This run uses the IHP SG13G2 PDK with a modified .lib file. The gates' delay, capacitance and power values were changed, so the results differ from those of the original IHP SG13G2. The other PDK files (.lef, .gds, wire RC) are unchanged.

==> src/rtl/uart_tx_ctl.sv <==
// uart_tx_ctl: UART transmit frame sequencer.
// Pops characters from a first-word-fall-through FIFO and shifts them out as
// start bit, DATA_WIDTH data bits (LSB first), optional parity, then STOP_BITS
// stop bits. All timing comes from the 16x oversample enable (baud_x16_en).
// Optional feature: define UART_TX_PARITY_EN to insert a parity bit after the
// data bits (even parity, or odd when PARITY_ODD=1).
module uart_tx_ctl #(
    parameter int DATA_WIDTH = 8,
    parameter int STOP_BITS  = 1,
    parameter int PARITY_ODD = 0
) (
    input  logic                  clk,
    input  logic                  rst,
    input  logic                  baud_x16_en,
    input  logic                  char_fifo_empty,
    input  logic [DATA_WIDTH-1:0] char_fifo_dout,
    output logic                  char_fifo_rd_en,
    output logic                  txd_tx,
    output logic                  tx_busy
);

    localparam int BCW = $clog2(DATA_WIDTH);

    typedef enum logic [2:0] {
        IDLE,
        START,
        DATA,
`ifdef UART_TX_PARITY_EN
        PARITY,
`endif
        STOP
    } state_t;

    state_t                state, state_nxt;
    logic [3:0]            os_cnt, os_cnt_nxt;
    logic [BCW-1:0]        bit_cnt, bit_cnt_nxt;
    logic                  stop_cnt, stop_cnt_nxt;
    logic [DATA_WIDTH-1:0] shreg, shreg_nxt;
    logic                  txd_nxt;
    logic                  rd_en_nxt;
    logic                  busy_nxt;
    logic                  launch;

    // Next-state and next-output logic; everything holds unless a baud pulse arrives.
    always_comb begin
        // NOTE: every signal assigned here gets a default first so no path leaves it
        // unassigned; otherwise synthesis would infer a latch.
        state_nxt    = state;
        os_cnt_nxt   = os_cnt;
        bit_cnt_nxt  = bit_cnt;
        stop_cnt_nxt = stop_cnt;
        shreg_nxt    = shreg;
        txd_nxt      = txd_tx;
        rd_en_nxt    = 1'b0;
        busy_nxt     = tx_busy;
        launch       = 1'b0;

        if (baud_x16_en) begin
            if (state == IDLE) begin
                txd_nxt = 1'b1;
                launch  = !char_fifo_empty;
            end else if (os_cnt != 4'd0) begin
                os_cnt_nxt = os_cnt - 4'd1;
            end else begin
                // Current bit has been held for 16 pulses: move to the next bit.
                os_cnt_nxt = 4'd15;
                case (state)
                    START: begin
                        state_nxt   = DATA;
                        bit_cnt_nxt = '0;
                        txd_nxt     = shreg[0];
                    end
                    DATA: begin
                        if (bit_cnt == BCW'(DATA_WIDTH - 1)) begin
`ifdef UART_TX_PARITY_EN
                            state_nxt = PARITY;
                            txd_nxt   = (^shreg) ^ 1'(PARITY_ODD);
`else
                            state_nxt    = STOP;
                            stop_cnt_nxt = 1'b0;
                            txd_nxt      = 1'b1;
`endif
                        end else begin
                            bit_cnt_nxt = bit_cnt + 1'b1;
                            txd_nxt     = shreg[bit_cnt + 1'b1];
                        end
                    end
`ifdef UART_TX_PARITY_EN
                    PARITY: begin
                        state_nxt    = STOP;
                        stop_cnt_nxt = 1'b0;
                        txd_nxt      = 1'b1;
                    end
`endif
                    STOP: begin
                        if (stop_cnt == 1'(STOP_BITS - 1)) begin
                            if (!char_fifo_empty) begin
                                // Back-to-back frame: no idle gap.
                                launch = 1'b1;
                            end else begin
                                state_nxt = IDLE;
                                busy_nxt  = 1'b0;
                                txd_nxt   = 1'b1;
                            end
                        end else begin
                            stop_cnt_nxt = stop_cnt + 1'b1;
                            txd_nxt      = 1'b1;
                        end
                    end
                    default: begin
                        state_nxt = IDLE;
                        busy_nxt  = 1'b0;
                        txd_nxt   = 1'b1;
                    end
                endcase
            end

            // Launch overrides whatever the bit sequencing above decided.
            if (launch) begin
                shreg_nxt    = char_fifo_dout;
                rd_en_nxt    = 1'b1;
                txd_nxt      = 1'b0;
                os_cnt_nxt   = 4'd15;
                bit_cnt_nxt  = '0;
                stop_cnt_nxt = 1'b0;
                state_nxt    = START;
                busy_nxt     = 1'b1;
            end
        end
    end

    // State, counter, shift register and output registers.
    always_ff @(posedge clk or posedge rst) begin
        if (rst) begin
            state           <= IDLE;
            os_cnt          <= 4'd0;
            bit_cnt         <= '0;
            stop_cnt        <= 1'b0;
            // NOTE: the shift register is cleared too; it is a plain register, not
            // a memory array, so resetting it is cheap and keeps reset state clean.
            shreg           <= '0;
            txd_tx          <= 1'b1;
            char_fifo_rd_en <= 1'b0;
            tx_busy         <= 1'b0;
        end else begin
            // NOTE: non-blocking assignments so every flop samples pre-edge values.
            state           <= state_nxt;
            os_cnt          <= os_cnt_nxt;
            bit_cnt         <= bit_cnt_nxt;
            stop_cnt        <= stop_cnt_nxt;
            shreg           <= shreg_nxt;
            txd_tx          <= txd_nxt;
            char_fifo_rd_en <= rd_en_nxt;
            tx_busy         <= busy_nxt;
        end
    end

endmodule

==> config.mk <==
export PLATFORM = ihp-sg13g2
export DESIGN_NAME = uart_tx_ctl
export DESIGN_NICKNAME = d
export VERILOG_FILES = /design/src/rtl/uart_tx_ctl.sv
export SDC_FILE = /design/constraint.sdc
export NUM_CORES = 1
export LEC_CHECK = 0
export BUFFER_PORTS_ARGS = -buffer_cell sg13g2_buf_2
export CORE_AREA = 18 18 81 84
export CTS_BUF_LIST = sg13g2_buf_16
export CTS_CLUSTER_DIAMETER = 50
export DETAILED_ROUTE_END_ITERATION = 10
export DIE_AREA = 0 0 99 102
export LIB_FILES = /design/modified/sg13g2_stdcell_typ_1p20V_25C.lib
export PLACE_DENSITY = 0.75
export SKIP_CTS_REPAIR_TIMING = 1
export SYNTH_ARGS = -nofsm -noshare
export SYNTH_HDL_FRONTEND = slang
export SYNTH_SLANG_ARGS = --single-unit
==> constraint.sdc <==
create_clock -name clk -period 1.35 [get_ports clk]
set_input_delay 0.405 -clock clk [delete_from_list [all_inputs] [get_ports clk]]
set_output_delay 0.405 -clock clk [all_outputs]
set_load 0.005 [all_outputs]
==> ihp-sg13g2_excerpts/config.mk <==
# Excerpt of ihp-sg13g2/config.mk
# A value set with ?= is a default, which the design's own settings replace.
export DONT_USE_CELLS += \
sg13g2_lgcp_1 \
sg13g2_sighold \
sg13g2_slgcp_1 \
sg13g2_dfrbp_2
export IO_PLACER_V ?= Metal2
export IO_PLACER_H ?= Metal3
export CORE_MARGIN ?= 17.5
export PLACE_DENSITY ?= 0.65
export MIN_ROUTING_LAYER    ?= Metal2
export MAX_ROUTING_LAYER    ?= Metal5
==> ihp-sg13g2_excerpts/tech.lef <==
# Excerpt of ihp-sg13g2/lef/sg13g2_tech.lef
LAYER Metal2
  TYPE ROUTING ;
  DIRECTION VERTICAL ;
  PITCH 0.48 ;
  WIDTH 0.20 ;
END Metal2
LAYER Metal3
  TYPE ROUTING ;
  DIRECTION HORIZONTAL ;
  PITCH 0.42 ;
  WIDTH 0.20 ;
END Metal3
LAYER Metal4
  TYPE ROUTING ;
  DIRECTION VERTICAL ;
  PITCH 0.48 ;
  WIDTH 0.20 ;
END Metal4
LAYER Metal5
  TYPE ROUTING ;
  DIRECTION HORIZONTAL ;
  PITCH 0.42 ;
  WIDTH 0.20 ;
END Metal5
# Excerpt of ihp-sg13g2/lef/sg13g2_stdcell.lef
SITE CoreSite
  CLASS CORE ;
  SIZE 0.48 BY 3.78 ;
END CoreSite
==> ihp-sg13g2_excerpts/setRC.tcl <==
# Excerpt of ihp-sg13g2/setRC.tcl
# kohm/um and pF/um, for estimates until the routed wires are extracted.
set_layer_rc -layer Metal2 -resistance 2.53519E-03 -capacitance 1.69121E-04
set_layer_rc -layer Metal3 -resistance 1.54329E-03 -capacitance 1.82832E-04
set_layer_rc -layer Metal4 -resistance 6.31424E-04 -capacitance 1.66454E-04
set_layer_rc -layer Metal5 -resistance 6.84051E-04 -capacitance 8.57431E-05
set_wire_rc -signal -resistance 2.07259E-03 -capacitance 1.73072E-04
set_wire_rc -clock -resistance 2.48603E-03 -capacitance 1.44812E-04
==> ihp-sg13g2_excerpts/modified/cells.lib <==
/* modified .lib (not the original values) */
/* An excerpt, not the whole library; the values are the modified ones that the flow read. It holds,
   for a selection of cell families, the type with the most total area after synthesis (run 1). It
   also covers part of the worst setup path after synthesis (run 1). Some of that path's arcs have
   their delay table, with only the index points near the path's slews and loads. Of an arc's
   conditions, only those that set its delay on the path are kept. Further tables are examples, with
   their first few index points only. Everything else is left out. */
/* /design/modified/sg13g2_stdcell_typ_1p20V_25C.lib (modified) */
library (sg13g2_stdcell_typ_1p20V_25C) {
  delay_model : table_lookup;
  capacitive_load_unit (1,pf);
  leakage_power_unit : "1pW";
  time_unit : "1ns";
  voltage_unit : "1V";
  input_threshold_pct_fall : 50;
  input_threshold_pct_rise : 50;
  nom_voltage : 1.2;
  output_threshold_pct_fall : 50;
  output_threshold_pct_rise : 50;
  slew_lower_threshold_pct_fall : 20;
  slew_lower_threshold_pct_rise : 20;
  slew_upper_threshold_pct_fall : 80;
  slew_upper_threshold_pct_rise : 80;
  power_lut_template (POWER_7x7ds1) {
    variable_1 : input_transition_time;
    variable_2 : total_output_net_capacitance;
  }
  lu_table_template (TIMING_DELAY_7x7ds1) {
    variable_1 : input_net_transition;
    variable_2 : total_output_net_capacitance;
  }
  power_lut_template (passive_POWER_7x1ds1) {
    variable_1 : input_transition_time;
  }
  cell (sg13g2_a21oi_1) {
    area : 9.072;
    cell_leakage_power : 155.689;
    pin (Y) {
      direction : "output";
      function : "!((A1*A2)+B1)";
      timing () {
        related_pin : "A2";
        timing_sense : negative_unate;
        timing_type : combinational;
        cell_fall (TIMING_DELAY_7x7ds1) {
          index_1 ("0.3294, 0.6408");
          index_2 ("0.001, 0.0234, 0.039");
          values ( \
            "0.143699, 0.318734, 0.410158", \
            "0.187382, 0.420684, 0.532252" \
          );
        }
      }
      timing () {
        related_pin : "B1";
        timing_sense : negative_unate;
        timing_type : combinational;
        when : "(A1 * !A2)";
        cell_rise (TIMING_DELAY_7x7ds1) {
          index_1 ("0.0186, 0.0966, 0.174");
          index_2 ("0.001, 0.0234, 0.039");
          values ( \
            "0.0539872, 0.217016, 0.327521", \
            "0.0871985, 0.260005, 0.370813", \
            "0.107437, 0.301002, 0.412965" \
          );
        }
      }
    }
    pin (A1) {
      direction : "input";
      capacitance : 0.00421949;
      rise_capacitance : 0.00418029;
      fall_capacitance : 0.00425869;
    }
    pin (A2) {
      direction : "input";
      capacitance : 0.00426929;
      rise_capacitance : 0.00433415;
      fall_capacitance : 0.00420442;
    }
    pin (B1) {
      direction : "input";
      capacitance : 0.00402961;
      rise_capacitance : 0.00412832;
      fall_capacitance : 0.00393091;
    }
  }
  cell (sg13g2_a221oi_1) {
    area : 14.5152;
    pin (Y) {
      direction : "output";
      function : "!((A1*A2)+(B1*B2)+C1)";
      timing () {
        related_pin : "A2";
        timing_sense : negative_unate;
        timing_type : combinational;
        when : "(A1 * B1 * !B2 * !C1)";
        cell_rise (TIMING_DELAY_7x7ds1) {
          index_1 ("0.0186, 0.0966, 0.174");
          index_2 ("0.001, 0.0234, 0.039");
          values ( \
            "0.144718, 0.3883, 0.555721", \
            "0.181643, 0.42676, 0.594433", \
            "0.206729, 0.455331, 0.623271" \
          );
        }
      }
    }
    pin (A1) {
      direction : "input";
      capacitance : 0.00415317;
      rise_capacitance : 0.00411775;
      fall_capacitance : 0.00418859;
    }
    pin (A2) {
      direction : "input";
      capacitance : 0.00420346;
      rise_capacitance : 0.00427106;
      fall_capacitance : 0.00413587;
    }
    pin (B1) {
      direction : "input";
      capacitance : 0.00409434;
      rise_capacitance : 0.00408269;
      fall_capacitance : 0.00410599;
    }
    pin (B2) {
      direction : "input";
      capacitance : 0.00422883;
      rise_capacitance : 0.00431935;
      fall_capacitance : 0.00413832;
    }
    pin (C1) {
      direction : "input";
      capacitance : 0.00399826;
      rise_capacitance : 0.00410672;
      fall_capacitance : 0.0038898;
    }
  }
  cell (sg13g2_and3_1) {
    area : 12.7008;
    cell_leakage_power : 200.927;
    pin (X) {
      direction : "output";
      function : "(A*B*C)";
      timing () {
        related_pin : "A";
        timing_sense : positive_unate;
        timing_type : combinational;
        cell_rise (TIMING_DELAY_7x7ds1) {
          index_1 ("0.0186, 0.0966, 0.174");
          index_2 ("0.001, 0.0234, 0.039");
          values ( \
            "0.0979914, 0.180404, 0.228323", \
            "0.132653, 0.215622, 0.263855", \
            "0.157885, 0.242527, 0.290785" \
          );
        }
      }
    }
    pin (A) {
      direction : "input";
      capacitance : 0.00281465;
      rise_capacitance : 0.00280675;
      fall_capacitance : 0.00282254;
    }
    pin (B) {
      direction : "input";
      capacitance : 0.002791;
      rise_capacitance : 0.00283775;
      fall_capacitance : 0.00274424;
    }
    pin (C) {
      direction : "input";
      capacitance : 0.00279995;
      rise_capacitance : 0.00286004;
      fall_capacitance : 0.00273987;
    }
  }
  cell (sg13g2_buf_4) {
    area : 14.5152;
    cell_leakage_power : 688.202;
    pin (X) {
      direction : "output";
      function : "A";
      timing () {
        related_pin : "A";
        timing_sense : positive_unate;
        timing_type : combinational;
        cell_fall (TIMING_DELAY_7x7ds1) {
          index_1 ("0.0186, 0.0966");
          index_2 ("0.001, 0.0936, 0.156");
          values ( \
            "0.0643179, 0.130445, 0.166921", \
            "0.10284, 0.170007, 0.206644" \
          );
        }
      }
    }
    pin (A) {
      direction : "input";
      capacitance : 0.00488684;
      rise_capacitance : 0.00509414;
      fall_capacitance : 0.00467955;
    }
  }
  cell (sg13g2_dfrbpq_1) {
    area : 48.9888;
    cell_leakage_power : 724.933;
    pin (Q) {
      direction : "output";
      function : "IQ";
      timing () {
        related_pin : "CLK";
        timing_sense : non_unate;
        timing_type : rising_edge;
        cell_fall (TIMING_DELAY_7x7ds1) {
          index_1 ("0.0186, 0.0966, 0.174");
          index_2 ("0.0234, 0.039");
          values ( \
            "0.26558, 0.309538", \
            "0.313503, 0.357636", \
            "0.345576, 0.38966" \
          );
        }
      }
    }
    pin (CLK) {
      direction : "input";
      capacitance : 0.00293586;
      rise_capacitance : 0.00314751;
      fall_capacitance : 0.00268893;
      internal_power () {
        rise_power (passive_POWER_7x1ds1) {
          index_1 ("0.0186, 0.0966");
          values ( \
            "0.0165702, 0.0159907" \
          );
        }
      }
    }
    pin (D) {
      direction : "input";
      capacitance : 0.0015048;
      rise_capacitance : 0.0014941;
      fall_capacitance : 0.0015155;
    }
    pin (RESET_B) {
      direction : "input";
      capacitance : 0.00539186;
      rise_capacitance : 0.00540239;
      fall_capacitance : 0.00538308;
    }
    ff (IQ,IQN) {
      clear : "RESET_B'";
      clocked_on : "CLK";
      next_state : "D";
    }
  }
  cell (sg13g2_inv_1) {
    area : 5.4432;
    cell_leakage_power : 93.2447;
    pin (Y) {
      direction : "output";
      function : "!(A)";
      timing () {
        related_pin : "A";
        timing_sense : negative_unate;
        timing_type : combinational;
        cell_rise (TIMING_DELAY_7x7ds1) {
          index_1 ("0.0186, 0.0966, 0.174");
          index_2 ("0.001, 0.0234, 0.039");
          values ( \
            "0.0193308, 0.0798031, 0.120449", \
            "0.0374434, 0.119736, 0.162001", \
            "0.0464917, 0.151368, 0.198563" \
          );
        }
      }
    }
    pin (A) {
      direction : "input";
      capacitance : 0.00352696;
      rise_capacitance : 0.00359062;
      fall_capacitance : 0.00346332;
    }
  }
  cell (sg13g2_mux2_1) {
    area : 18.144;
    cell_leakage_power : 480.361;
    pin (X) {
      direction : "output";
      function : "(!S*A0)+(S*A1)";
      timing () {
        related_pin : "A0";
        timing_sense : positive_unate;
        timing_type : combinational;
        cell_rise (TIMING_DELAY_7x7ds1) {
          index_1 ("0.0186, 0.0966, 0.174");
          index_2 ("0.001, 0.0234, 0.039");
          values ( \
            "0.0769849, 0.1458, 0.189055", \
            "0.111591, 0.18073, 0.22408", \
            "0.13514, 0.20515, 0.248638" \
          );
        }
      }
      internal_power () {
        related_pin : "S";
        rise_power (POWER_7x7ds1) {
          index_1 ("0.0186, 0.0966, 0.174");
          index_2 ("0.001, 0.0234");
          values ( \
            "0.0163382, 0.0170233", \
            "0.0161738, 0.0168241", \
            "0.0161176, 0.0166405" \
          );
        }
      }
    }
    pin (A0) {
      direction : "input";
      capacitance : 0.00291958;
      rise_capacitance : 0.00296416;
      fall_capacitance : 0.00287498;
    }
    pin (A1) {
      direction : "input";
      capacitance : 0.00302884;
      rise_capacitance : 0.00307325;
      fall_capacitance : 0.00298444;
    }
    pin (S) {
      direction : "input";
      capacitance : 0.00530283;
      rise_capacitance : 0.00535142;
      fall_capacitance : 0.00525423;
    }
  }
  cell (sg13g2_nand2_1) {
    area : 7.2576;
    cell_leakage_power : 127.556;
    pin (Y) {
      direction : "output";
      function : "!(A*B)";
      timing () {
        related_pin : "A";
        timing_sense : negative_unate;
        timing_type : combinational;
        cell_rise (TIMING_DELAY_7x7ds1) {
          index_1 ("0.0186, 0.0966");
          index_2 ("0.001, 0.0234, 0.039");
          values ( \
            "0.0188559, 0.072094, 0.10798", \
            "0.0362756, 0.107496, 0.144662" \
          );
        }
      }
    }
    pin (A) {
      direction : "input";
      capacitance : 0.00398258;
      rise_capacitance : 0.00404014;
      fall_capacitance : 0.00392502;
    }
    pin (B) {
      direction : "input";
      capacitance : 0.00410981;
      rise_capacitance : 0.00427252;
      fall_capacitance : 0.00394708;
    }
  }
  cell (sg13g2_nor2_1) {
    area : 7.2576;
    cell_leakage_power : 155.896;
    pin (Y) {
      direction : "output";
      function : "!(A+B)";
      timing () {
        related_pin : "A";
        timing_sense : negative_unate;
        timing_type : combinational;
        cell_rise (TIMING_DELAY_7x7ds1) {
          index_1 ("0.0186, 0.0966");
          index_2 ("0.001, 0.0234");
          values ( \
            "0.0566297, 0.233438", \
            "0.0885743, 0.275454" \
          );
        }
      }
    }
    pin (A) {
      direction : "input";
      capacitance : 0.00367922;
      rise_capacitance : 0.00364474;
      fall_capacitance : 0.00371371;
    }
    pin (B) {
      direction : "input";
      capacitance : 0.00353206;
      rise_capacitance : 0.00362125;
      fall_capacitance : 0.00344286;
    }
  }
  cell (sg13g2_o21ai_1) {
    area : 9.072;
    cell_leakage_power : 176.03;
    pin (Y) {
      direction : "output";
      function : "!((A1+A2)*B1)";
      timing () {
        related_pin : "A1";
        timing_sense : negative_unate;
        timing_type : combinational;
        cell_rise (TIMING_DELAY_7x7ds1) {
          index_1 ("0.0186, 0.0966");
          index_2 ("0.001, 0.0234, 0.039");
          values ( \
            "0.0648363, 0.216918, 0.321054", \
            "0.0924879, 0.248351, 0.352762" \
          );
        }
      }
      internal_power () {
        related_pin : "B1";
        rise_power (POWER_7x7ds1) {
          index_1 ("0.0186, 0.0966");
          index_2 ("0.001, 0.0234");
          values ( \
            "0.00201958, 0.00263202", \
            "0.00183669, 0.00235055" \
          );
        }
      }
    }
    pin (A1) {
      direction : "input";
      capacitance : 0.00441673;
      rise_capacitance : 0.00453808;
      fall_capacitance : 0.00429539;
    }
    pin (A2) {
      direction : "input";
      capacitance : 0.00437619;
      rise_capacitance : 0.00462108;
      fall_capacitance : 0.00413129;
    }
    pin (B1) {
      direction : "input";
      capacitance : 0.00420462;
      rise_capacitance : 0.0043225;
      fall_capacitance : 0.00408673;
    }
  }
  cell (sg13g2_or2_1) {
    area : 9.072;
    cell_leakage_power : 201.066;
    pin (X) {
      direction : "output";
      function : "(A+B)";
    }
    pin (A) {
      direction : "input";
      capacitance : 0.00261688;
      rise_capacitance : 0.00260686;
      fall_capacitance : 0.00262688;
    }
    pin (B) {
      direction : "input";
      capacitance : 0.00243495;
      rise_capacitance : 0.0024899;
      fall_capacitance : 0.00237999;
    }
  }
  cell (sg13g2_or4_1) {
    area : 14.5152;
    pin (X) {
      direction : "output";
      function : "(A+B+C+D)";
      timing () {
        related_pin : "C";
        timing_sense : positive_unate;
        timing_type : combinational;
        cell_fall (TIMING_DELAY_7x7ds1) {
          index_1 ("0.0186, 0.0966, 0.174");
          index_2 ("0.001, 0.0234");
          values ( \
            "0.192836, 0.293337", \
            "0.222563, 0.323806", \
            "0.247348, 0.349581" \
          );
        }
      }
    }
    pin (A) {
      direction : "input";
      capacitance : 0.00274312;
      rise_capacitance : 0.00275708;
      fall_capacitance : 0.00272916;
    }
    pin (B) {
      direction : "input";
      capacitance : 0.00264698;
      rise_capacitance : 0.00268419;
      fall_capacitance : 0.00260978;
    }
    pin (C) {
      direction : "input";
      capacitance : 0.00261225;
      rise_capacitance : 0.00266629;
      fall_capacitance : 0.00255823;
    }
    pin (D) {
      direction : "input";
      capacitance : 0.00252523;
      rise_capacitance : 0.00263576;
      fall_capacitance : 0.00241469;
    }
  }
  cell (sg13g2_xnor2_1) {
    area : 14.5152;
    cell_leakage_power : 264.883;
    pin (Y) {
      direction : "output";
      function : "!(A^B)";
      timing () {
        related_pin : "A";
        timing_sense : non_unate;
        timing_type : combinational;
        cell_rise (TIMING_DELAY_7x7ds1) {
          index_1 ("0.0186, 0.0966, 0.174");
          index_2 ("0.001, 0.0234, 0.039");
          values ( \
            "0.0440608, 0.150996, 0.223841", \
            "0.0663696, 0.177052, 0.250192", \
            "0.0802282, 0.199557, 0.273329" \
          );
        }
      }
    }
    pin (A) {
      direction : "input";
      capacitance : 0.00764563;
      rise_capacitance : 0.00769077;
      fall_capacitance : 0.0076005;
    }
    pin (B) {
      direction : "input";
      capacitance : 0.0069201;
      rise_capacitance : 0.00694907;
      fall_capacitance : 0.00689113;
    }
  }
}
(results with the modified .lib)
## The excerpt's cells in the synthesized netlist (run 1)

Instances and area:

| library cell | number | area (um^2) |
|---|---|---|
| dfrbpq_1 | 20 | 979.8 |
| mux2_1 | 11 | 199.6 |
| o21ai_1 | 11 | 99.8 |
| a21oi_1 | 6 | 54.4 |
| nand2_1 | 7 | 50.8 |
| nor2_1 | 6 | 43.5 |
| xnor2_1 | 3 | 43.5 |
| inv_1 | 7 | 38.1 |
| a221oi_1 | 2 | 29.0 |
| or2_1 | 3 | 27.2 |
| buf_4 | 1 | 14.5 |
| or4_1 | 1 | 14.5 |
| and3_1 | 1 | 12.7 |
| other types (11) | 20 | 208.5 |
| total | 99 | 1816.1 |

## Cell delays on the worst setup path before layout (run 1)

No wires, ideal clock.

- Path kind: flip-flop to flip-flop
- Clock arrival at the launching flip-flop: 0.0000 ns

Arcs:

| library cell | timing arc | transitions | input transition (ns) | load capacitance (pF) | arc delay (ns) |
|---|---|---|---|---|---|
| dfrbpq_1 | CLK->Q | rise->fall | 0.0000 | 0.0243 | 0.2568 |
| or4_1 | C->X | fall->fall | 0.1035 | 0.0047 | 0.2414 |
| buf_4 | A->X | fall->fall | 0.0553 | 0.0198 | 0.0960 |
| a221oi_1 | A2->Y | fall->rise | 0.0322 | 0.0225 | 0.3856 |
| a21oi_1 | A2->Y | rise->fall | 0.4217 | 0.0039 | 0.1818 |
| a21oi_1 | B1->Y | fall->rise | 0.1129 | 0.0015 | 0.0954 |

- Data arrival time: 1.2570 ns
- Required time: 1.1830 ns
- Slack: -0.0740 ns

(results with the modified .lib)
==> impl_metrics.csv, run 1 <==
group,metric,value,unit
drt,vias_per_cell,6.007,
worst_setup_path,critPathCaptureType,"flip-flop",
sta,timing.hold.ws,0.3726,ns
drt,wl_metal2,1636,um
worst_setup_path,cp-startpoint,"os_cnt[2]",
sta,setup_viol_count_final,0,
logic_synthesis,netlist.area_leader.share,0.5395,
pwr,intPower,2.909,mW
global_route,grt_pass1_wl,4766,um
worst_setup_path,path_cells,"or4_1 > a221oi_1 > buf_2 > nand3_1 > a22oi_1",
cells_and_area,drive_above_1_share,0.2132,
sta,slew_violations,0,
worst_setup_path,critical_path_required,1.32,ns
global_route,grt.total_usage,0.04422,
clocking,clock_latency,0.14,ns
clocking,cts_htree_levels,2,
cells_and_area,final_common_cell,"dfrbpq_1",
logic_synthesis,syn_area_per_cell,18.35,um2
pwr,power.leakage,234.8,nW
worst_setup_path,cpMaxStageDelayCell,"or4_1",
logic_synthesis,synth.area.top_cells,"dfrbpq_1 54%, mux2_1 11%, o21ai_1 5.5%",
clocking,numCtsBuffers,5,
logic_synthesis,synthCells,99,
pwr,sw_frac_of_total,0.1888,
pwr,pwr-share-clk,0.251,
logic_synthesis,syn-num-nets,111,
placed_design,io_buffer_count,14,
worst_setup_path,r2r_cells,5,
logic_synthesis,yosys_warnings,1,
sta,hold_viol,0,
worst_setup_path,rrSetupSlack,0.04,ns
placed_design,dp_hpwl,2241,um
min_path,hold_depth,1,
floorplanning,die_y,102,um
worst_setup_path,slowest_delay,0.32,ns
sta,final.setup.worst_slack,0.03501,ns
clocking,clock-sinks,20,
floorplanning,start_util,0.4529,
drt,post_drt_wl_per_cell,21.49,um
drt,drc,0,
worst_setup_path,reg2reg_from,"os_cnt[2]",
drt,dr.pass1.iters,4,
worst_setup_path,arrival,1.29,ns
sta,period_share,0.9741,
sta,rsz0062_at_grt,"no",
global_route,antenna_found_initial,0,
run,maxCapViolations,0,
drt,highest_layer,"Metal4",
sta,fmax,760.5,MHz
cells_and_area,final_area,0.002333,mm2
sta,finalClockSkew,0.003064,ns
logic_synthesis,yosysTopAreaCell,"dfrbpq_1",
sta,worst_pin_slew,0.2984,ns
logic_synthesis,syn_area,0.001816,mm2
floorplanning,core_area,0.004010,mm2
placed_design,post_dp_cell_area,0.002068,mm2
sta,drv_fanout,0,
pwr,ir_worst_vdd,17550,uV
cells_and_area,final_cell_mix,"18 x dfrbpq_1, 17 x buf_2, 12 x buf_1",
pwr,p_per_area,1537,mW/mm2
floorplanning,tap_cells,0,
clocking,cts.clk_slew.worst_paths,0.02,ns
floorplanning,die_w,99,um
clocking,ctsLongestPathBuffers,2,
global_route,gr-total-overflow,0,
sta,fin_crit,1.315,ns
global_route,grt_pass1_vias,843,
floorplanning,io-pin-count,15,
drt,drt_iter0_markers,68,
drt,route.metal3.wl,1260,um
worst_setup_path,path_max_fanout,5,
global_route,grt_max_degree,9,
drt,drt.antenna.violating_nets,0,
floorplanning,dieArea,0.01010,mm2
clocking,clockRootBuffer,"buf_16",
cells_and_area,diodes,0,
worst_setup_path,r2r-end,"bit_cnt[2]",
clocking,tritoncts,"built",
drt,vias,817,
drt,wl,2923,um
logic_synthesis,synth.distinct_cells,24,
worst_setup_path,critPathCapture,"bit_cnt[2]",
placed_design,place.gp.congestion,0.4706,
pwr,seq_power_share,0.538,
worst_setup_path,crit_type,"flip-flop to flip-flop",
placed_design,pre_cts_slack,0.04075,ns
worst_setup_path,start_kind,"flip-flop",
min_path,min_path_type,"flip-flop to flip-flop",
sta,relSlewSlack,0.8810,
cells_and_area,area_growth,28.47,%
cells_and_area,fillCellCount,204,
run_status,status,"finished clean",
pwr,switchingPower,677.0,uW
logic_synthesis,ys_ff_latch,20,
pwr,combPwrFrac,0.211,
cells_and_area,nets,147,
floorplanning,rows,17,
drt,wl_metal4,26,um
logic_synthesis,seq_area_frac_synth,0.5395,
==> critical path: cells and delay by family (launching register included) <==
kind	cells	cell delay, ns
buf+inv	1	0.16
compound gates	2	0.33
simple gates	2	0.40
flops	1	0.25
==> cell usage after synthesis <==
cell      number
dfrbpq_1      20
mux2_1        11
o21ai_1       11
inv_1          7
nand2_1        7
a21oi_1        6
nor2_1         6
nand3_1        5
a22oi_1        3
nand2b_1       3
or2_1          3
xnor2_1        3
a221oi_1       2
nor3_1         2
a21o_1         1
and2_1         1
and3_1         1
buf_4          1
mux2_2         1
nand3b_1       1
nand4_1        1
nor2b_1        1
nor4_1         1
or4_1          1
==> worst min path at each step <==
stage	from	end
finish	shreg[3]	shreg[3]
global route	shreg[3]	shreg[3]
CTS	shreg[3]	shreg[3]
detailed placement	shreg[3]	shreg[3]
global placement	tx_busy	tx_busy
floorplan	tx_busy	tx_busy
==> metrics by stage <==
stage	power [mW]	instances	utilization	TNS, ns
after floorplan	2.469	99	-	-0.02889
after global placement	2.647	128	0.5158	0
after detailed placement	2.672	128	0.5158	0
after CTS	3.579	136	0.5765	0
after global routing	3.726	136	0.5819	0
final	3.586	136	0.5819	0
==> power by group through the flow <==
stage / Sequential (mW) / Clock (mW) / Combinational, mW
finish: 1.93 / 0.900 / 0.757
global route: 1.97 / 0.945 / 0.814
CTS: 1.93 / 0.912 / 0.734
detailed placement: 1.94 / 0 / 0.732
global placement: 1.93 / 0 / 0.718
floorplan: 1.93 / 0 / 0.543
==> layer usage <==
| layer | vias up | global-route usage |
|---|---|---|
| Metal2 | 366 | 0.1157 |
| Metal1 | 440 | - |
| Metal5 | - | 0 |
| Metal3 | 11 | 0.06615 |
| Metal4 | 0 | 0 |
==> sequential cells by signal (all words and copies together) (netlist names) <==
| signal | cells |
|---|---|
| shreg | 8 |
| state | 2 |
| txd_tx | 1 |
| char_fifo_rd_en | 1 |
| os_cnt | 4 |
| tx_busy | 1 |
| bit_cnt | 3 |
==> area by class of cell <==
| class | instances | area [um2] | area share |
|---|---|---|---|
| repair buffers | 30 | 264.9 | 0.1135 |
| clock buffers | 5 | 226.8 | 0.09720 |
| inverters | 7 | 38.10 | 0.01633 |
| flip-flops and latches | 20 | 983.4 | 0.4215 |
| clock inverters | 3 | 16.33 | 0.006998 |
| multi-input cells | 71 | 803.8 | 0.3445 |
==> kinds of logic after synthesis <==
| family | share of synthesized area |
|---|---|
| AND/OR/NAND/NOR | 0.1608 |
| AO/OA/AOI/OAI | 0.1258 |
| flip-flops | 0.5395 |
| multiplexers | 0.1209 |
| buffers and inverters | 0.02897 |
| XOR/XNOR | 0.02398 |
Power figures use the tool's default switching activity.
==> inputs of run 2 (changes only) <==
--- a/config.mk
+++ b/config.mk
@@ -6,6 +6,7 @@
 export NUM_CORES = 1
 export LEC_CHECK = 0
 export BUFFER_PORTS_ARGS = -buffer_cell sg13g2_buf_2
+export CAP_MARGIN = 15
 export CORE_AREA = 18 18 81 84
 export CTS_BUF_LIST = sg13g2_buf_16
 export CTS_CLUSTER_DIAMETER = 50
@@ -13,7 +14,9 @@
 export DIE_AREA = 0 0 99 102
 export LIB_FILES = /design/modified/sg13g2_stdcell_typ_1p20V_25C.lib
 export PLACE_DENSITY = 0.75
+export SETUP_SLACK_MARGIN = 0.15
 export SKIP_CTS_REPAIR_TIMING = 1
+export SLEW_MARGIN = 20
 export SYNTH_ARGS = -nofsm -noshare
 export SYNTH_HDL_FRONTEND = slang
 export SYNTH_SLANG_ARGS = --single-unit
(results with the modified .lib)
==> run 2 against run 1 <==
Fmax increased by 3.5%. First-iteration DRC count increased by 26%. Die area unchanged. Sequential power about the same. Wire length increased by 12%. Clock skew decreased by 0.0020 ns. Combinational power increased by 11%. Core utilization increased by 2.3 points. Cell count increased by 2.9%. Sequential cell count unchanged. Largest power group unchanged.
==> impl_metrics.csv, run 2 (synthesis results as in run 1) <==
group,metric,value,unit
sta,finalClockSkew,0.001072,ns
placed_design,post_dp_cell_area,0.002056,mm2
cells_and_area,regMostFlops,"shreg",
floorplanning,io-pin-count,15,
cells_and_area,final_area,0.002424,mm2
sta,hold_viol,0,
placed_design,pre_cts_slack,0.01694,ns
drt,dr.pass1.iters,4,
drt,post_drt_wl_per_cell,23.36,um
worst_setup_path,critPathCaptureType,"flip-flop",
drt,drc,0,
clocking,ctsLongestPathBuffers,2,
global_route,grt_pass1_wl,5184,um
sta,fin_crit,1.270,ns
worst_setup_path,cpMaxStageDelayCell,"or4_1",
sta,drv_fanout,0,
worst_setup_path,r2r-end,"bit_cnt[1]",
global_route,grt_pass1_vias,855,
drt,drt_iter0_markers,86,
cells_and_area,diodes,0,
clocking,tritoncts,"built",
worst_setup_path,path_max_fanout,5,
worst_setup_path,path_cells,"or4_1 > a221oi_1 > buf_2 > a21oi_1 > a21oi_1",
worst_setup_path,slowest_delay,0.33,ns
cells_and_area,fillCellCount,213,
floorplanning,start_util,0.4529,
drt,drt.antenna.violating_nets,0,
run_status,status,"finished clean",
min_path,min_from,"tx_busy",
worst_setup_path,start_kind,"flip-flop",
cells_and_area,area_growth,33.47,%
placed_design,dp_hpwl,2477,um
clocking,numCtsBuffers,5,
global_route,grt.total_usage,0.04746,
global_route,antenna_found_initial,0,
worst_setup_path,r2r_cells,5,
min_path,min_path_type,"flip-flop to flip-flop",
worst_setup_path,arrival,1.25,ns
floorplanning,die_w,99,um
sta,relSlewSlack,0.8803,
sta,slew_violations,0,
floorplanning,dieArea,0.01010,mm2
cells_and_area,final_common_cell,"buf_2",
worst_setup_path,cp.buffers_inverters,1,
global_route,grt_max_degree,9,
clocking,cts_htree_levels,2,
clocking,cts.clk_slew.worst_paths,0.02,ns
cells_and_area,top_regs,"shreg: 8 flops, os_cnt: 4 flops, bit_cnt: 3 flops",
min_path,holdPathEnd,"tx_busy",
sta,fmax,787.2,MHz
worst_setup_path,critical_path_required,1.33,ns
min_path,hold_depth,2,
worst_setup_path,crit_type,"flip-flop to flip-flop",
drt,vias_per_cell,6.157,
clocking,clock_latency,0.14,ns
clocking,clockRootBuffer,"buf_16",
global_route,gr-total-overflow,0,
sta,rsz0062_at_grt,"yes",
drt,wl,3271,um
sta,period_share,0.9410,
cells_and_area,drive_above_1_share,0.2929,
sta,setup_tns,0,ns
floorplanning,tap_cells,0,
clocking,clock-sinks,20,
floorplanning,core_area,0.004010,mm2
floorplanning,die_y,102,um
cells_and_area,largest_reg_flops,8,
worst_setup_path,rrSetupSlack,0.08,ns
pwr,ir_worst_vdd,6390,uV
placed_design,place.gp.congestion,0.4745,
sta,final.setup.worst_slack,0.07961,ns
placed_design,io_buffer_count,14,
sta,setup_viol_count_final,0,
pwr,p_per_area,1523,mW/mm2
pwr,power.leakage,218.2,nW
worst_setup_path,cpMostUsedCell,"a21oi_1",
floorplanning,rows,17,
run,maxCapViolations,0,
cells_and_area,final_cell_mix,"20 x buf_2, 14 x dfrbpq_1, 12 x buf_1",
cells_and_area,nets,151,
drt,vias,862,
worst_setup_path,reg2reg_from,"os_cnt[0]",
worst_setup_path,critical_path.top_delay_family,"compound AO/OA/AOI/OAI gates",
sta,worst_pin_slew,0.3000,ns
-- run 2: changes by cell type in the layout (fill, tap and decap cells not counted), sizes merged --
cell / change
buf: +4
-- run 2: area by class of cell --
type | count | area [um2] | share of cell area
multi-input combinational | 71 | 818.3 | 0.3376
inverter | 7 | 43.55 | 0.01796
clock buffer | 5 | 226.8 | 0.09356
sequential | 20 | 990.7 | 0.4087
timing repair buffer | 34 | 328.4 | 0.1355
clock inverter | 3 | 16.33 | 0.006737
-- run 2: power breakdown --
group	internal [mW]	switching [mW]
clock network	0.681	0.221
registers	1.78	0.164
logic	0.508	0.333
-- run 2: routing by layer --
| layer | up-vias | track usage | routed length, um |
|---|---|---|---|
| Metal1 | 450 | - | - |
| Metal2 | 378 | 0.1255 | 1775 |
| Metal3 | 34 | 0.06763 | 1281 |
| Metal4 | 0 | 0.002821 | 214 |
| Metal5 | - | 0 | 0 |
-- run 2: metrics by stage --
| stage | util | cells | hold slack [ns] | power (mW) |
|---|---|---|---|---|
| after floorplan | - | 99 | 0.3480 | 2.474 |
| after global routing | 0.6045 | 140 | 0.3973 | 3.824 |
| after detailed placement | 0.5127 | 125 | 0.3705 | 2.699 |
| final | 0.6045 | 140 | 0.3754 | 3.692 |
| after CTS | 0.5733 | 133 | 0.3792 | 3.608 |
| after global placement | 0.5127 | 125 | 0.3590 | 2.658 |
-- run 2: worst max path at each step --
stage	from	endpoint	slack, ns	cells past startpoint
after floorplan	os_cnt[0]	bit_cnt[1]	-0.03	5
after global placement	os_cnt[2]	bit_cnt[1]	0.04	5
after detailed placement	os_cnt[2]	bit_cnt[1]	0.02	5
after CTS	os_cnt[2]	bit_cnt[1]	0.004	5
after global routing	os_cnt[3]	bit_cnt[1]	0.02	5
final	os_cnt[0]	bit_cnt[1]	0.08	5
-- run 2: worst register-to-register path: stages, from the launching register on --
cell,delay [ns]
dfrbpq_2,0.23
or4_1,0.33
a221oi_1,0.21
buf_2,0.15
a21oi_1,0.09
a21oi_1,0.10
==> inputs of run 3 (changes only) <==
==> config.mk (replaced) <==
export PLATFORM = ihp-sg13g2
export DESIGN_NAME = uart_tx_ctl
export DESIGN_NICKNAME = d
export VERILOG_FILES = /design/src/rtl/uart_tx_ctl.sv
export SDC_FILE = /design/constraint.sdc
export NUM_CORES = 1
export LEC_CHECK = 0
export CAP_MARGIN = 15
export CORE_AREA = 18 18 81 84
export CTS_BUF_LIST = sg13g2_buf_16
export CTS_CLUSTER_DIAMETER = 50
export DETAILED_ROUTE_END_ITERATION = 10
export DIE_AREA = 0 0 99 102
export DONT_BUFFER_PORTS = 1
export LIB_FILES = /design/modified/sg13g2_stdcell_typ_1p20V_25C.lib
export PLACE_DENSITY = 0.7
export SETUP_SLACK_MARGIN = 0.15
export SLEW_MARGIN = 20
export SYNTH_ARGS = -nofsm -noshare
export SYNTH_HDL_FRONTEND = slang
export SYNTH_SLANG_ARGS = --single-unit
(results with the modified .lib)
==> run 3 against run 2 <==
Non-clock buffer count fell by 13. Critical path depth rose by 2. Core utilization decreased by 3.0 points. Global-route usage fell by 0.13 points. Wire length fell by 6.3%. Fmax down 0.66%. Sequential share of layout area rose by 2.0 points. Worst setup slack got worse by 0.0085 ns. Critical path type unchanged. Critical endpoint is now shreg[3]. Highest routed layer unchanged.
==> impl_metrics.csv, run 3 (synthesis results as in run 1) <==
group,metric,value,unit
global_route,gr-total-overflow,0,
placed_design,post_dp_cell_area,0.001912,mm2
sta,setup_viol_count_final,0,
pwr,sw_frac_of_total,0.1905,
floorplanning,core_area,0.004010,mm2
sta,drv_fanout,0,
clocking,cts_htree_levels,2,
pwr,ir_worst_vdd,8281,uV
min_path,min_path_type,"flip-flop to flip-flop",
sta,fmax,781.9,MHz
drt,route.metal3.wl,1317,um
worst_setup_path,critPathCaptureType,"flip-flop",
pwr,switchingPower,692.8,uW
global_route,grt_pass1_vias,783,
clocking,cts.clk_slew.worst_paths,0.02,ns
drt,vias_per_cell,6.302,
cells_and_area,nets,138,
clocking,clock_latency,0.14,ns
pwr,pwr-share-clk,0.246,
floorplanning,die_w,99,um
worst_setup_path,start_kind,"flip-flop",
floorplanning,start_util,0.4529,
floorplanning,rows,17,
sta,worst_pin_slew,0.2816,ns
floorplanning,die_y,102,um
drt,post_drt_wl_per_cell,24.33,um
clocking,tritoncts,"built",
placed_design,io_buffer_count,0,
cells_and_area,final_cell_mix,"16 x dfrbpq_1, 11 x o21ai_1, 11 x mux2_1, 11 x buf_1",
clocking,clock-sinks,20,
floorplanning,tap_cells,0,
cells_and_area,drive_above_1_share,0.2143,
pwr,combPwrFrac,0.226,
sta,slew_violations,0,
clocking,cts_hold_buf,0,
pwr,fin_total_pwr,3.638,mW
cells_and_area,final_common_cell,"dfrbpq_1",
placed_design,placed_cells,109,
min_path,holdPathEnd,"state[1]",
placed_design,dp_hpwl,2074,um
drt,drt_iter0_markers,84,
worst_setup_path,arrival,1.27,ns
sta,timing.hold.ws,0.3591,ns
sta,fin_crit,1.279,ns
worst_setup_path,path_max_fanout,8,
global_route,grt_max_degree,9,
cells_and_area,regMostFlops,"shreg",
cells_and_area,multiInputGateArea,821.9,um2
floorplanning,dieArea,0.01010,mm2
clocking,ctsLongestPathBuffers,2,
worst_setup_path,critical_path_required,1.34,ns
min_path,hold_depth,1,
sta,hold_viol,0,
pwr,seq_power_share,0.528,
drt,vias,794,
worst_setup_path,rrSetupSlack,0.07,ns
worst_setup_path,r2r-end,"shreg[3]",
placed_design,place.gp.congestion,0.4752,
worst_setup_path,crit_type,"flip-flop to flip-flop",
cells_and_area,final_area,0.002302,mm2
run,maxCapViolations,0,
global_route,antenna_found_initial,0,
sta,relSlewSlack,0.8877,
cells_and_area,stdcell_count,126,
pwr,intPower,2.945,mW
drt,drc,0,
min_path,min_from,"state[1]",
cells_and_area,top_regs,"shreg: 8 flops, os_cnt: 4 flops, bit_cnt: 3 flops",
sta,finalClockSkew,0.001497,ns
cells_and_area,diodes,0,
sta,period_share,0.9473,
global_route,grt.total_usage,0.04620,
drt,drt.antenna.violating_nets,0,
cells_and_area,seq_area,987.0,um2
cells_and_area,fillCellCount,203,
drt,wl,3066,um
pwr,p_per_area,1580,mW/mm2
cells_and_area,area_growth,26.77,%
drt,wl_metal4,126,um
run_status,status,"finished clean",
floorplanning,io-pin-count,15,
cells_and_area,final_core_util,0.5742,
sta,rsz0062_at_grt,"yes",
cells_and_area,largest_reg_flops,8,
worst_setup_path,r2r_cells,7,
clocking,numCtsBuffers,5,
drt,wl_metal2,1622,um
worst_setup_path,reg2reg_from,"os_cnt[2]",
pwr,power.leakage,238.9,nW
global_route,grt_pass1_wl,4910,um
drt,dr.pass1.iters,4,
clocking,clockRootBuffer,"buf_16",
==> run 3: cell types whose count changed in the layout (fill, tap and decap cells not counted), sizes merged <==
cell  previous run  this run
buf             39        26
inv             10         9
==> run 3: cell type report <==
type	instances	area share
clock inverters	2	0.004728
clock buffers	5	0.09850
multi-input cells	71	0.3570
flip-flops and latches	20	0.4287
inverters	7	0.01891
repair buffers	21	0.09220
==> run 3: power groups by stage <==
stage | registers [mW] | logic (mW) | clock network [mW]
after floorplan | 1.93 | 0.549 | 0
after global placement | 1.93 | 0.679 | 0
after detailed placement | 1.94 | 0.689 | 0
after CTS | 1.92 | 0.763 | 0.901
after global routing | 1.96 | 0.887 | 0.932
final | 1.92 | 0.822 | 0.894
==> run 3: worst max path at each step <==
stage                     slack (ns)          to  depth (start not counted)      start
after global routing           0.008    shreg[3]                          7  os_cnt[2]
after global placement          0.05  bit_cnt[1]                          5  os_cnt[0]
final                           0.07    shreg[3]                          7  os_cnt[2]
after detailed placement     -0.0007  bit_cnt[1]                          5  os_cnt[0]
after floorplan                -0.03  bit_cnt[1]                          5  os_cnt[0]
after CTS                       0.10  bit_cnt[1]                          5  os_cnt[2]
==> run 3: through the flow <==
step,TNS [ns],setup slack [ns]
CTS,0,0.1002
floorplan,-0.02528,-0.02528
global route,0,0.008211
detailed placement,-0.0007456,-0.0007456
global placement,0,0.05310
finish,0,0.07113
==> run 3: what timing repair did <==
action	in CTS	in global routing
gates resized for setup	3	11
endpoints found under the setup margin	12	17
setup buffers	8	2
hold endpoints to repair	0	0
pin swaps	4	5
==> run 3: per-layer routing <==
| layer | share of wire | global-route usage |
|---|---|---|
| Metal2 | 0.53 | 0.1142 |
| Metal3 | 0.43 | 0.07432 |
| Metal4 | 0.041 | 0 |
| Metal5 | 0 | 0 |
==> run 3: worst max-delay path, cell delays in order (launching register included) <==
cell,delay [ns]
dfrbpq_2,0.22
or4_1,0.28
buf_2,0.11
o21ai_1,0.13
nand2_2,0.09
inv_4,0.05
buf_16,0.08
mux2_1,0.15
